<file path="config.mk">
export PLATFORM = ihp-sg13g2
export DESIGN_NAME = uart_tx
export DESIGN_NICKNAME = d
export VERILOG_FILES = /design/src/rtl/uart_tx.sv
export SDC_FILE = /design/constraint.sdc
export NUM_CORES = 1
export LEC_CHECK = 0
export BUFFER_PORTS_ARGS = -buffer_cell sg13g2_buf_4
export CORE_ASPECT_RATIO = 0.75
export CORE_UTILIZATION = 45
export CTS_CLUSTER_DIAMETER = 60
export DETAILED_ROUTE_END_ITERATION = 10
export GPL_ROUTABILITY_DRIVEN = 1
export HOLD_SLACK_MARGIN = 0.1
export PLACE_DENSITY = 0.67
export SYNTH_ARGS = -nofsm -noshare
export SYNTH_HDL_FRONTEND = slang
export SYNTH_SLANG_ARGS = --single-unit
</file>
<file path="constraint.sdc">
create_clock -name clk -period 1.69 [get_ports clk]
set_input_delay 0.169 -clock clk [delete_from_list [all_inputs] [get_ports clk]]
set_output_delay 0.169 -clock clk [all_outputs]
set_load 0.01 [all_outputs]
</file>
<file path="src/rtl/uart_tx.sv">
`default_nettype none
// ============================================================================
//  Module   : uart_tx
//  Purpose  : UART transmitter. Accepts a parallel word on a one-cycle
//             tx_start request and shifts out one frame, LSB first:
//             start bit, DATA_WD data bits, optional parity bit, one stop bit.
//             Bit timing is OVERSAMPLING_RATE baud ticks per bit.
//  Ports    : clk      - system clock, rising edge
//             rst      - synchronous active-high reset
//             tick     - one-clock baud generator pulse
//             tx_start - send request, honoured only in IDLE
//             din      - parallel data, captured on acceptance
//             tx       - registered serial line, idles high
//             tx_busy  - high from acceptance until end of stop bit
//             tx_done  - one-clock pulse after the stop bit
//  Revision : 1.0 - initial release
// ============================================================================
module uart_tx #(
    parameter int         BAUD              = 9600,
    parameter int         CLK_FREQ          = 50_000_000,
    parameter int         OVERSAMPLING_RATE = 16,
    parameter int         DATA_WD           = 8,
    parameter logic [1:0] PARITY            = 2'd1   // 1 odd, 2 even, else none
) (
    input  logic               clk,
    input  logic               rst,
    input  logic               tick,
    input  logic               tx_start,
    input  logic [DATA_WD-1:0] din,
    output logic               tx,
    output logic               tx_busy,
    output logic               tx_done
);

    localparam int c_TW = (OVERSAMPLING_RATE > 1) ? $clog2(OVERSAMPLING_RATE) : 1;
    localparam int c_BW = $clog2(DATA_WD + 1);

    localparam logic [c_TW-1:0] c_TICK_LAST = c_TW'(OVERSAMPLING_RATE - 1);
    localparam logic [c_TW-1:0] c_TICK_ONE  = c_TW'(1);
    localparam logic [c_BW-1:0] c_BIT_LAST  = c_BW'(DATA_WD - 1);
    localparam logic [c_BW-1:0] c_BIT_ONE   = c_BW'(1);
    localparam bit              c_PAR_EN    = (PARITY == 2'd1) || (PARITY == 2'd2);
    localparam bit              c_PAR_EVEN  = (PARITY == 2'd2);

    // Configuration sanity check at elaboration time.
    generate
        if (OVERSAMPLING_RATE < 2 || BAUD <= 0 || CLK_FREQ <= 0) begin : g_bad_cfg
            $error("uart_tx: illegal parameter configuration");
        end
    endgenerate

    // One-hot state encoding.
    typedef enum logic [5:0] {
        S_IDLE   = 6'b000001,
        S_START  = 6'b000010,
        S_DATA   = 6'b000100,
        S_PARITY = 6'b001000,
        S_STOP   = 6'b010000,
        S_DONE   = 6'b100000
    } state_t;

    state_t             r_state;
    logic [c_TW-1:0]    r_tick_count;
    logic [c_BW-1:0]    r_bit_index;
    logic [DATA_WD-1:0] r_shift_reg;
    logic               r_parity_bit;

    state_t             w_state_nxt;
    logic [c_TW-1:0]    w_tick_nxt;
    logic [c_TW-1:0]    w_tick_adv;
    logic [c_BW-1:0]    w_bit_nxt;
    logic [DATA_WD-1:0] w_shift_nxt;
    logic [DATA_WD-1:0] w_data_sel;
    logic               w_par_nxt;
    logic               w_boundary;
    logic               w_tx_nxt;
    logic               w_busy_nxt;
    logic               w_done_nxt;

    always_comb begin
        w_state_nxt = r_state;
        w_tick_nxt  = r_tick_count;
        w_bit_nxt   = r_bit_index;
        w_shift_nxt = r_shift_reg;
        w_par_nxt   = r_parity_bit;

        // The wrap edge of the tick counter is the bit boundary.
        w_boundary = tick && (r_tick_count == c_TICK_LAST);
        w_tick_adv = r_tick_count;
        if (tick) begin
            w_tick_adv = w_boundary ? '0 : (r_tick_count + c_TICK_ONE);
        end

        case (r_state)
            S_IDLE: begin
                if (tx_start) begin
                    w_state_nxt = S_START;
                    w_shift_nxt = din;
                    w_par_nxt   = c_PAR_EVEN ? (^din) : (~^din);
                    w_tick_nxt  = '0;
                    w_bit_nxt   = '0;
                end
            end
            S_START: begin
                w_tick_nxt = w_tick_adv;
                if (w_boundary) begin
                    w_state_nxt = S_DATA;
                    w_bit_nxt   = '0;
                end
            end
            S_DATA: begin
                w_tick_nxt = w_tick_adv;
                if (w_boundary) begin
                    if (r_bit_index == c_BIT_LAST) begin
                        w_state_nxt = c_PAR_EN ? S_PARITY : S_STOP;
                    end else begin
                        w_bit_nxt = r_bit_index + c_BIT_ONE;
                    end
                end
            end
            S_PARITY: begin
                w_tick_nxt = w_tick_adv;
                if (w_boundary) begin
                    w_state_nxt = S_STOP;
                end
            end
            S_STOP: begin
                w_tick_nxt = w_tick_adv;
                if (w_boundary) begin
                    w_state_nxt = S_DONE;
                end
            end
            S_DONE: begin
                w_state_nxt = S_IDLE;
            end
            default: begin
                // Non-one-hot code: fall back to the reset condition.
                w_state_nxt = S_IDLE;
                w_tick_nxt  = '0;
                w_bit_nxt   = '0;
                w_shift_nxt = '0;
                w_par_nxt   = 1'b0;
            end
        endcase

        // Outputs are decoded from the next state so that they can be
        // registered and still appear in the cycle the state is entered.
        w_data_sel = w_shift_nxt >> w_bit_nxt;
        w_tx_nxt   = 1'b1;
        w_busy_nxt = 1'b0;
        w_done_nxt = 1'b0;
        case (w_state_nxt)
            S_START: begin
                w_tx_nxt   = 1'b0;
                w_busy_nxt = 1'b1;
            end
            S_DATA: begin
                w_tx_nxt   = w_data_sel[0];
                w_busy_nxt = 1'b1;
            end
            S_PARITY: begin
                w_tx_nxt   = w_par_nxt;
                w_busy_nxt = 1'b1;
            end
            S_STOP: begin
                w_busy_nxt = 1'b1;
            end
            S_DONE: begin
                w_done_nxt = 1'b1;
            end
            default: begin
                w_tx_nxt = 1'b1;
            end
        endcase
    end

    always_ff @(posedge clk) begin
        if (rst) begin
            r_state      <= S_IDLE;
            r_tick_count <= '0;
            r_bit_index  <= '0;
            r_shift_reg  <= '0;
            r_parity_bit <= 1'b0;
            tx           <= 1'b1;
            tx_busy      <= 1'b0;
            tx_done      <= 1'b0;
        end else begin
            r_state      <= w_state_nxt;
            r_tick_count <= w_tick_nxt;
            r_bit_index  <= w_bit_nxt;
            r_shift_reg  <= w_shift_nxt;
            r_parity_bit <= w_par_nxt;
            tx           <= w_tx_nxt;
            tx_busy      <= w_busy_nxt;
            tx_done      <= w_done_nxt;
        end
    end

endmodule
`default_nettype wire

</file>
==> results_dict.tcl, run 1 <==
set metrics [dict create \
    status "complete, no violations" \
    syn_avg_cell_area_um2 15.7 \
    place_inst 225 \
    clk_pin_slew_ns 0.05 \
    max_slew.worst_pin.slew_ns 0.352 \
    clkLatencyLatePin_ns 0.19 \
    synth_mux_area_share_pct 3.83 \
    tns_ns 0 \
    die_h_um 104 \
    num_vias 1421 \
    ant_nets 0 \
    ys_seq_area_share_pct 42.3 \
    synth_seq_cells 25 \
    crit_path_start_kind "flop" \
    fin_crit_ns 1.59 \
    fmax_ghz 0.629 \
    grt_util_all_layers_pct 5.94 \
    ctsHoldBuffers 0 \
    antennaDiodeCount 0 \
    first_global_vias 1492 \
    antenna_found_initial 0 \
    path_max_fanout 8 \
    required_ns 1.76 \
    drive_gt1_share_pct 11.1 \
    area_growth_pct 14.4 \
    drv_fanout 0 \
    nets 245 \
    synth-simple-area-share_pct 23.3 \
    fin_crit_sh_pct 94.0 \
    setup_viol 0 \
    wl_per_cell_um 22.0 \
    synth-xor-area-share_pct 4.52 \
    drtIter0Drc 156 \
    cts_tree "done" \
    relSlewSlack_pct 85.9 \
    yosys_warnings 1 \
    std_cell_rows 17 \
    core-area_um2 5920 \
    min_path_type "input pin to flop" \
    fillers 343 \
    initial_utilization_pct 48.8 \
    syn_inst 184 \
    dr_wl_metal3_um 2410 \
    wirelength_metal2_um 2450 \
    drv_slew 0 \
    max-cap-violations 0 \
    routabilityCongestion 0.488 \
    io_pins 15 \
    p_per_area_nw_per_um2 359 \
    synth.distinct_cells 33 \
    synth_comb_area_leader "simple AND/OR/NAND/NOR gates" \
    worst-r2r-setup-slack_ns 0.10 \
    place_ws_ns 0.0228 \
    dr.pass1.iters 4 \
    seq_area_um2 1220 \
    leakage_nw 175 \
    hpwlAfterDp_um 4130 \
    die-area_um2 13300 \
    vias_per_cell 6.07 \
    cts_sinks 25 \
    arrival_ns 1.66 \
    wl_metal4_um 261 \
    finClkSkew_ns 0.00503 \
    grt_max_degree 9 \
    rsz0062_at_grt "false" \
    port_buffers 14 \
    synth_compound_area_share_pct 16.5 \
    end_kind "flop" \
    cts_buffer_depth 2 \
    final_cell_mix "25 x dfrbpq_1, 25 x tiehi, 23 x nor2_1" \
    die_w_um 128 \
    drt_wl_total_um 5150 \
    fin_ws_ns 0.101 \
    synth_area_um2 2890 \
    nWellTaps 0 \
    grt_first_pass_wirelength_um 8960 \
    stdcell_count 234 \
    drc 0 \
    multi_input_area_um2 1390 \
    htreeDepth 2 \
    largest_register_ffs 8 \
    overflow 0 \
    root_buffer "buf_4" \
    crit_type "flop to flop" \
    peakVddDrop_uv 1880 \
    hold_viol 0 \
    cts_made_buffers 5 \
]
per-layer routing:
layer / GRT usage [%] / part of all wire, % / vias up
Metal1: - / - / 747
Metal2: 14.7 / 48 / 609
Metal3: 9.64 / 47 / 63
Metal4: 0 / 5.1 / 2
Metal5: 0 / 0.52 / -
logic make-up after synthesis:
group,count (synthesis)
simple gates,74
compound gates,43
buf+inv,27
flops,25
xor+xnor,9
mux,5
other cells,1
power by group:
group          total (mW)  switching, mW  internal, mW
clock network       0.245          0.130         0.115
logic               0.118         0.0638        0.0540
registers           0.824        0.00701         0.817
critical path, cell delays in order (launching register included):
cell      delay (ns)
dfrbpq_1        0.26
or2_1           0.18
nor4_1          0.32
nand3_1         0.14
a22oi_1         0.19
mux4_1          0.28
o21ai_1         0.09
synthesized netlist by cell type, drive strengths merged:
library cell	number	share of area (%)
dfrbpq	25	42
nor2	23	5.8
inv	18	3.5
nor3	13	4.1
o21ai	12	3.8
a221oi	10	5.0
a21oi	9	2.8
buf	9	5.8
a21o	6	2.6
a22oi	6	2.3
nand3	6	1.9
xnor2	6	3.0
and2	4	1.3
mux2	4	2.5
nand2	4	1.1
nand3b	4	1.8
nor2b	4	1.3
nor4	4	1.5
nand2b	3	0.94
nand4	3	1.1
xor2	3	1.5
or2	2	0.69
or4	2	1.0
and3	1	0.44
and4	1	0.50
mux4	1	1.3
tiehi	1	0.25
worst paths after layout:
kind	to	from	depth (start not counted)
min	r_state[1]$_SDFF_PP0_	rst	2
min reg2reg	r_tick_count[2]$_SDFFE_PP0P_	r_tick_count[2]$_SDFFE_PP0P_	2
max reg2reg	tx$_SDFF_PP1_	tx_done$_SDFF_PP0_	6
max	tx$_SDFF_PP1_	tx_done$_SDFF_PP0_	6
per-stage QoR:
| step | power [mW] | area, um^2 | utilization (%) | hold slack (ns) |
|---|---|---|---|---|
| 2_1_floorplan | 0.916 | 3070 | - | 0.287 |
| 3_3_place_gp | 0.949 | 3210 | 54.1 | 0.339 |
| 3_5_place_dp | 0.951 | 3210 | 54.1 | 0.339 |
| 4_1_cts | 1.19 | 3300 | 55.8 | 0.130 |
| 5_1_grt | 1.23 | 3310 | 55.9 | 0.124 |
| 6_report | 1.19 | 3310 | 55.9 | 0.138 |
layout make-up:
| cell class | instances | area share (%) |
|---|---|---|
| clock buffers | 5 | 2.19 |
| clock inverters | 3 | 0.494 |
| inverters | 18 | 3.02 |
| multi-input cells | 131 | 42.1 |
| flip-flops and latches | 25 | 37.0 |
| tie cells | 25 | 5.49 |
| repair buffers | 27 | 9.65 |
repair_timing:
action,CTS,global route
gates resized for setup,0,2
endpoints found under the hold margin,0,0
setup buffers,1,0
gates cloned,0,0
endpoints found under the setup margin,1,1
pin swaps,1,0
Note: power is estimated with default switching activity, not from simulation.
==> run 2, diff against run 1 <==
--- a/config.mk
+++ b/config.mk
@@ -8,6 +8,7 @@
 export BUFFER_PORTS_ARGS = -buffer_cell sg13g2_buf_4
 export CORE_ASPECT_RATIO = 0.75
 export CORE_UTILIZATION = 45
+export CTS_BUF_LIST = sg13g2_buf_8
 export CTS_CLUSTER_DIAMETER = 60
 export DETAILED_ROUTE_END_ITERATION = 10
 export GPL_ROUTABILITY_DRIVEN = 1
==> results_dict.tcl, run 2 (synthesis gave the netlist of run 1 again) <==
set metrics [dict create \
    status "complete, no violations" \
    cp_slowest_cell "nor4_1" \
    hold_viol 0 \
    clkLatencyLatePin_ns 0.14 \
    tns_ns 0 \
    critPathBufInv 0 \
    rsz0062_at_grt "false" \
    path_max_fanout 8 \
    max-cap-violations 0 \
    vias_per_cell 6.04 \
    nets 245 \
    port_buffers 14 \
    cts_tree "done" \
    finalInstanceArea_um2 3350 \
    drtIter0Drc 145 \
    hpwlAfterDp_um 4130 \
    r2r_cells 6 \
    fin_crit_ns 1.57 \
    fin_crit_sh_pct 93.2 \
    fmax_ghz 0.635 \
    worst-r2r-setup-slack_ns 0.12 \
    drv_slew 0 \
    crit_type "flop to flop" \
    fillers 341 \
    routabilityCongestion 0.488 \
    finClkSkew_ns 0.00244 \
    clk_pin_slew_ns 0.03 \
    rr_startpoint "tx_done$_SDFF_PP0_" \
    drv_fanout 0 \
    die_h_um 104 \
    io_pins 15 \
    peakVddDrop_uv 1940 \
    antennaDiodeCount 0 \
    htreeDepth 2 \
    crit_family "simple AND/OR/NAND/NOR gates" \
    relSlewSlack_pct 86.4 \
    area_growth_pct 15.9 \
    crit_path_start_kind "flop" \
    required_ns 1.71 \
    root_buffer "buf_8" \
    drt_wl_total_um 5200 \
    p_per_area_nw_per_um2 393 \
    drc 0 \
    setup_viol 0 \
    ant_nets 0 \
    grt_first_pass_wirelength_um 8940 \
    grt_max_degree 9 \
    core-area_um2 5920 \
    grt_util_all_layers_pct 5.94 \
    arrival_ns 1.59 \
    r2r_end "tx$_SDFF_PP1_" \
    num_vias 1414 \
    worstSetupStartpoint "tx_done$_SDFF_PP0_" \
    max_slew.worst_pin.slew_ns 0.341 \
    crit_path_end "tx$_SDFF_PP1_" \
    final_cell_mix "25 x dfrbpq_1, 25 x tiehi, 23 x nor2_1" \
    placed_cell_area_um2 3210 \
    cp.depth 6 \
    drive_gt1_share_pct 11.1 \
    first_global_vias 1485 \
    std_cell_rows 17 \
    min_path_type "input pin to flop" \
    worstPathCellList "or2_1 > nor4_1 > nand3_1 > a22oi_1 > mux4_1 > o21ai_1" \
    cts_sinks 25 \
    cts_made_buffers 5 \
    largest_register_ffs 8 \
    crit_path_max_incr_delay_ns 0.31 \
    die_w_um 128 \
    leakage_nw 174 \
    dr.pass1.iters 4 \
    overflow 0 \
    nWellTaps 0 \
    antenna_found_initial 0 \
    initial_utilization_pct 48.8 \
    wl_per_cell_um 22.2 \
    cts_buffer_depth 2 \
    die-area_um2 13300 \
    end_kind "flop" \
]
## run 2: cell count changes in the layout (fill, tap and decap cells not counted)
cell   change
buf_4      -5
buf_8      +5
## run 2: worst min path at each step
stage	cells past startpoint	endpoint	startpoint	slack, ns
2_1_floorplan	2	r_tick_count[0]$_SDFFE_PP0P_	tick	0.29
3_3_place_gp	2	r_tick_count[2]$_SDFFE_PP0P_	r_tick_count[2]$_SDFFE_PP0P_	0.34
3_5_place_dp	2	r_state[1]$_SDFF_PP0_	rst	0.34
4_1_cts	2	r_state[1]$_SDFF_PP0_	rst	0.19
5_1_grt	2	r_state[1]$_SDFF_PP0_	rst	0.19
6_report	2	r_state[1]$_SDFF_PP0_	rst	0.19
## run 2: report_power, final
group          switching (mW)  internal (mW)
Combinational          0.0638         0.0540
Clock                   0.148          0.224
Sequential            0.00701          0.821
Total                   0.219           1.10
## run 2: area by class of cell
class	count	area [um^2]	share of cell area, %
inverter	18	99.8	2.98
multi-input combinational	131	1390	41.6
tie	25	181	5.41
clock inverter	3	16.3	0.487
sequential	25	1220	36.5
timing repair buffer	27	319	9.52
clock buffer	5	118	3.52
## run 2: worst reg2reg max path: cells and delay by family, from the launching register on
kind	cells	stage delay [ns]
and+or+nand+nor	3	0.64
muxes	1	0.28
DFF	1	0.25
AOI/OAI and AO/OA	2	0.29
## run 2: timing repair
action                     4_1_cts  5_1_grt
resized for setup                0        2
hold endpoints to repair         0        0
hold buffers                     0        0
setup endpoints to repair        0        1
setup buffers                    0        1
## run 2: routing by layer
| metal | wire (um) | part of all wire, % | GRT usage (%) | vias up |
|---|---|---|---|---|
| Metal1 | - | - | - | 747 |
| Metal5 | 11 | 0.21 | 0 | - |
| Metal2 | 2470 | 47 | 14.7 | 599 |
| Metal4 | 303 | 5.8 | 0 | 2 |
| Metal3 | 2410 | 46 | 9.61 | 66 |
## run 2: per-stage QoR
step / util [%] / power [mW] / hold WS, ns / std cells / setup slack [ns]
floorplan: - / 0.916 / 0.287 / 208 / 0.303
detailed placement: 54.1 / 0.951 / 0.339 / 225 / 0.0228
global route: 56.6 / 1.36 / 0.188 / 234 / 0.0174
global placement: 54.1 / 0.949 / 0.339 / 225 / 0.129
CTS: 56.4 / 1.32 / 0.186 / 233 / 0.00291
finish: 56.6 / 1.32 / 0.191 / 234 / 0.115
==> run 3, diff against run 2 <==
==> config.mk (replaced) <==
export PLATFORM = ihp-sg13g2
export DESIGN_NAME = uart_tx
export DESIGN_NICKNAME = d
export VERILOG_FILES = /design/src/rtl/uart_tx.sv
export SDC_FILE = /design/constraint.sdc
export NUM_CORES = 1
export LEC_CHECK = 0
export ABC_AREA = 1
export BUFFER_PORTS_ARGS = -buffer_cell sg13g2_buf_4
export CORE_ASPECT_RATIO = 0.75
export CORE_UTILIZATION = 45
export CTS_BUF_LIST = sg13g2_buf_16
export DETAILED_ROUTE_END_ITERATION = 10
export GPL_ROUTABILITY_DRIVEN = 1
export HOLD_SLACK_MARGIN = 0.1
export PLACE_DENSITY = 0.68
export SYNTH_ARGS = -nofsm -noshare
export SYNTH_HDL_FRONTEND = slang
export SYNTH_SLANG_ARGS = --single-unit
==> results_dict.tcl, run 3 <==
set metrics [dict create \
    status "complete, no violations" \
    cts_buffer_depth 2 \
    fin_crit_sh_pct 87.7 \
    relSlewSlack_pct 90.7 \
    crit_path_max_incr_delay_ns 0.22 \
    fin_crit_ns 1.48 \
    setup_viol 0 \
    grt_max_degree 9 \
    drive_gt1_share_pct 19.8 \
    max_slew.worst_pin.slew_ns 0.234 \
    grt_util_all_layers_pct 5.28 \
    grt_first_pass_wirelength_um 7350 \
    multi_input_area_um2 1260 \
    routabilityCongestion 0.474 \
    tns_ns 0 \
    synth_common_cells "25 x dfrbpq_1, 22 x nor2_1, 21 x nand2_1" \
    fmax_ghz 0.674 \
    std_cell_rows 17 \
    cts_setup_buffers 0 \
    use_metal2_pct 12.0 \
    num_vias 1266 \
    synth_compound_area_share_pct 12.1 \
    antenna_found_initial 0 \
    hold_viol 0 \
    crit_path_start_kind "flop" \
    nWellTaps 0 \
    syn_avg_cell_area_um2 14.2 \
    cts_made_buffers 5 \
    first_global_vias 1336 \
    dr.pass1.iters 4 \
    core-area_um2 5680 \
    antennaDiodeCount 0 \
    cts_sinks 25 \
    path_max_fanout 7 \
    synth-simple-area-share_pct 31.7 \
    synth_seq_cells 25 \
    use_metal3_pct 9.42 \
    fillers 332 \
    nets 248 \
    syn_inst 188 \
    initial_utilization_pct 46.9 \
    htreeDepth 2 \
    finalInstanceArea_um2 3300 \
    drv_fanout 0 \
    cts_resized 0 \
    die_h_um 102 \
    final_util_pct 58.1 \
    final_cell_mix "25 x dfrbpq_1, 25 x tiehi, 22 x nor2_1" \
    area_growth_pct 23.8 \
    root_buffer "buf_16" \
    placed_cell_area_um2 3060 \
    crit_type "flop to flop" \
    synth_area_leaders "dfrbpq_1 46%, nor2_1 6.0%, nand2_1 5.7%, nand3_1 5.5%, a21oi_1 5.1%" \
    min_path_type "input pin to flop" \
    synth_mux_area_share_pct 0 \
    arrival_ns 1.50 \
    clkLatencyLatePin_ns 0.14 \
    die_w_um 124 \
    vias_per_cell 5.34 \
    top_usage_layer "Metal2" \
    hpwlAfterDp_um 3360 \
    synth_top_cell_by_area "dfrbpq_1" \
    ctsHoldBuffers 0 \
    p_total_mw 1.55 \
    rsz0062_at_grt "false" \
    ys_seq_area_share_pct 46.0 \
    synth.distinct_cells 27 \
    wl_per_cell_um 18.1 \
    seq_area_um2 1220 \
    p_per_area_nw_per_um2 471 \
    largest_register_ffs 8 \
    drc 0 \
    ant_nets 0 \
    cts_tree "done" \
    cp_common_cell "nand3_1" \
    synth_area_um2 2660 \
    synth_top_area_share_pct 46.0 \
    io_pins 15 \
    cp_slowest_cell "dfrbpq_1" \
    worstPathCellList "inv_2 > nor2_1 > nand3_1 > nand2_2 > nor2_2 > nand2_2 > buf_1 > a22oi_1 > nand2_1 > nand3_1 > nand3_1 > nand3_1 > nand2_1" \
    die-area_um2 12600 \
    drt_wl_total_um 4290 \
    leakage_nw 164 \
    metal4_usage_pct 0 \
    drtIter0Drc 25 \
    port_buffers 14 \
    synth-xor-area-share_pct 3.27 \
    worst-r2r-setup-slack_ns 0.21 \
    overflow 0 \
    required_ns 1.71 \
    finClkSkew_ns 0.00158 \
    end_kind "flop" \
    drv_slew 0 \
    clk_pin_slew_ns 0.02 \
    yosys_warnings 1 \
    yosysMostFrequentCell "dfrbpq_1" \
    synth-main-ff-cell "dfrbpq_1" \
    max-cap-violations 0 \
    peakVddDrop_uv 2440 \
    synth_comb_area_leader "simple AND/OR/NAND/NOR gates" \
]
-- run 3: cell count changes after synthesis, moves of 6 or more --
cell / delta
nand3_1: +10
a221oi_1: -10
a21oi_1: +6
nor2_2: +9
nand2_1: +18
o21ai_1: -6
nand2_2: +6
-- run 3: power breakdown --
part	internal, mW	switching [mW]
Clock	0.436	0.180
Sequential	0.822	0.00429
Combinational	0.0464	0.0650
-- run 3: kinds of logic (layout without fill, tap and decap cells) --
logic type                Yosys count  in the layout
and+or+nand+nor                    97             97
DFF                                25             25
buffers and inverters              27             52
AOI/OAI and AO/OA                  32             32
xor gates and xnor gates            6              6
other                               1             25
-- run 3: worst max-delay path, delay by kind of cell (launching register included) --
kind / cells / cell delay, ns
AO/OA/AOI/OAI: 1 / 0.13
flip-flops: 1 / 0.22
AND/OR/NAND/NOR: 10 / 0.83
buffers and inverters: 2 / 0.21
-- run 3: worst paths after layout --
kind                                startpoint                      endpoint  depth (start not counted)
setup / recovery         r_state[2]$_SDFF_PP0_                 tx$_SDFF_PP1_                         13
hold / removal                             rst     r_bit_index[2]$_SDFF_PP0_                          2
setup reg to reg         r_state[2]$_SDFF_PP0_                 tx$_SDFF_PP1_                         13
hold reg to reg   r_tick_count[3]$_SDFFE_PP0P_  r_tick_count[3]$_SDFFE_PP0P_                          2
-- run 3: metal layers --
layer / vias up / wire (um)
Metal5: - / 0
Metal4: 0 / 30
Metal3: 14 / 2080
Metal2: 550 / 2180
Metal1: 702 / -
-- run 3: through the flow --
step	hold WS, ns	worst slack, ns	instances
final	0.191	0.207	237
after global routing	0.190	0.0785	237
after CTS	0.186	0.220	237
after detailed placement	0.283	0.242	229
after global placement	0.290	0.270	229
after floorplan	0.231	0.532	212
-- run 3: cell type report --
class / instances / share of cell area [%]
Multi-Input combinational cell: 135 / 38.1
Sequential cell: 25 / 37.1
Timing Repair Buffer: 20 / 7.48
Clock buffer: 5 / 6.88
Tie cell: 25 / 5.50
Inverter: 24 / 4.46
Clock inverter: 3 / 0.495
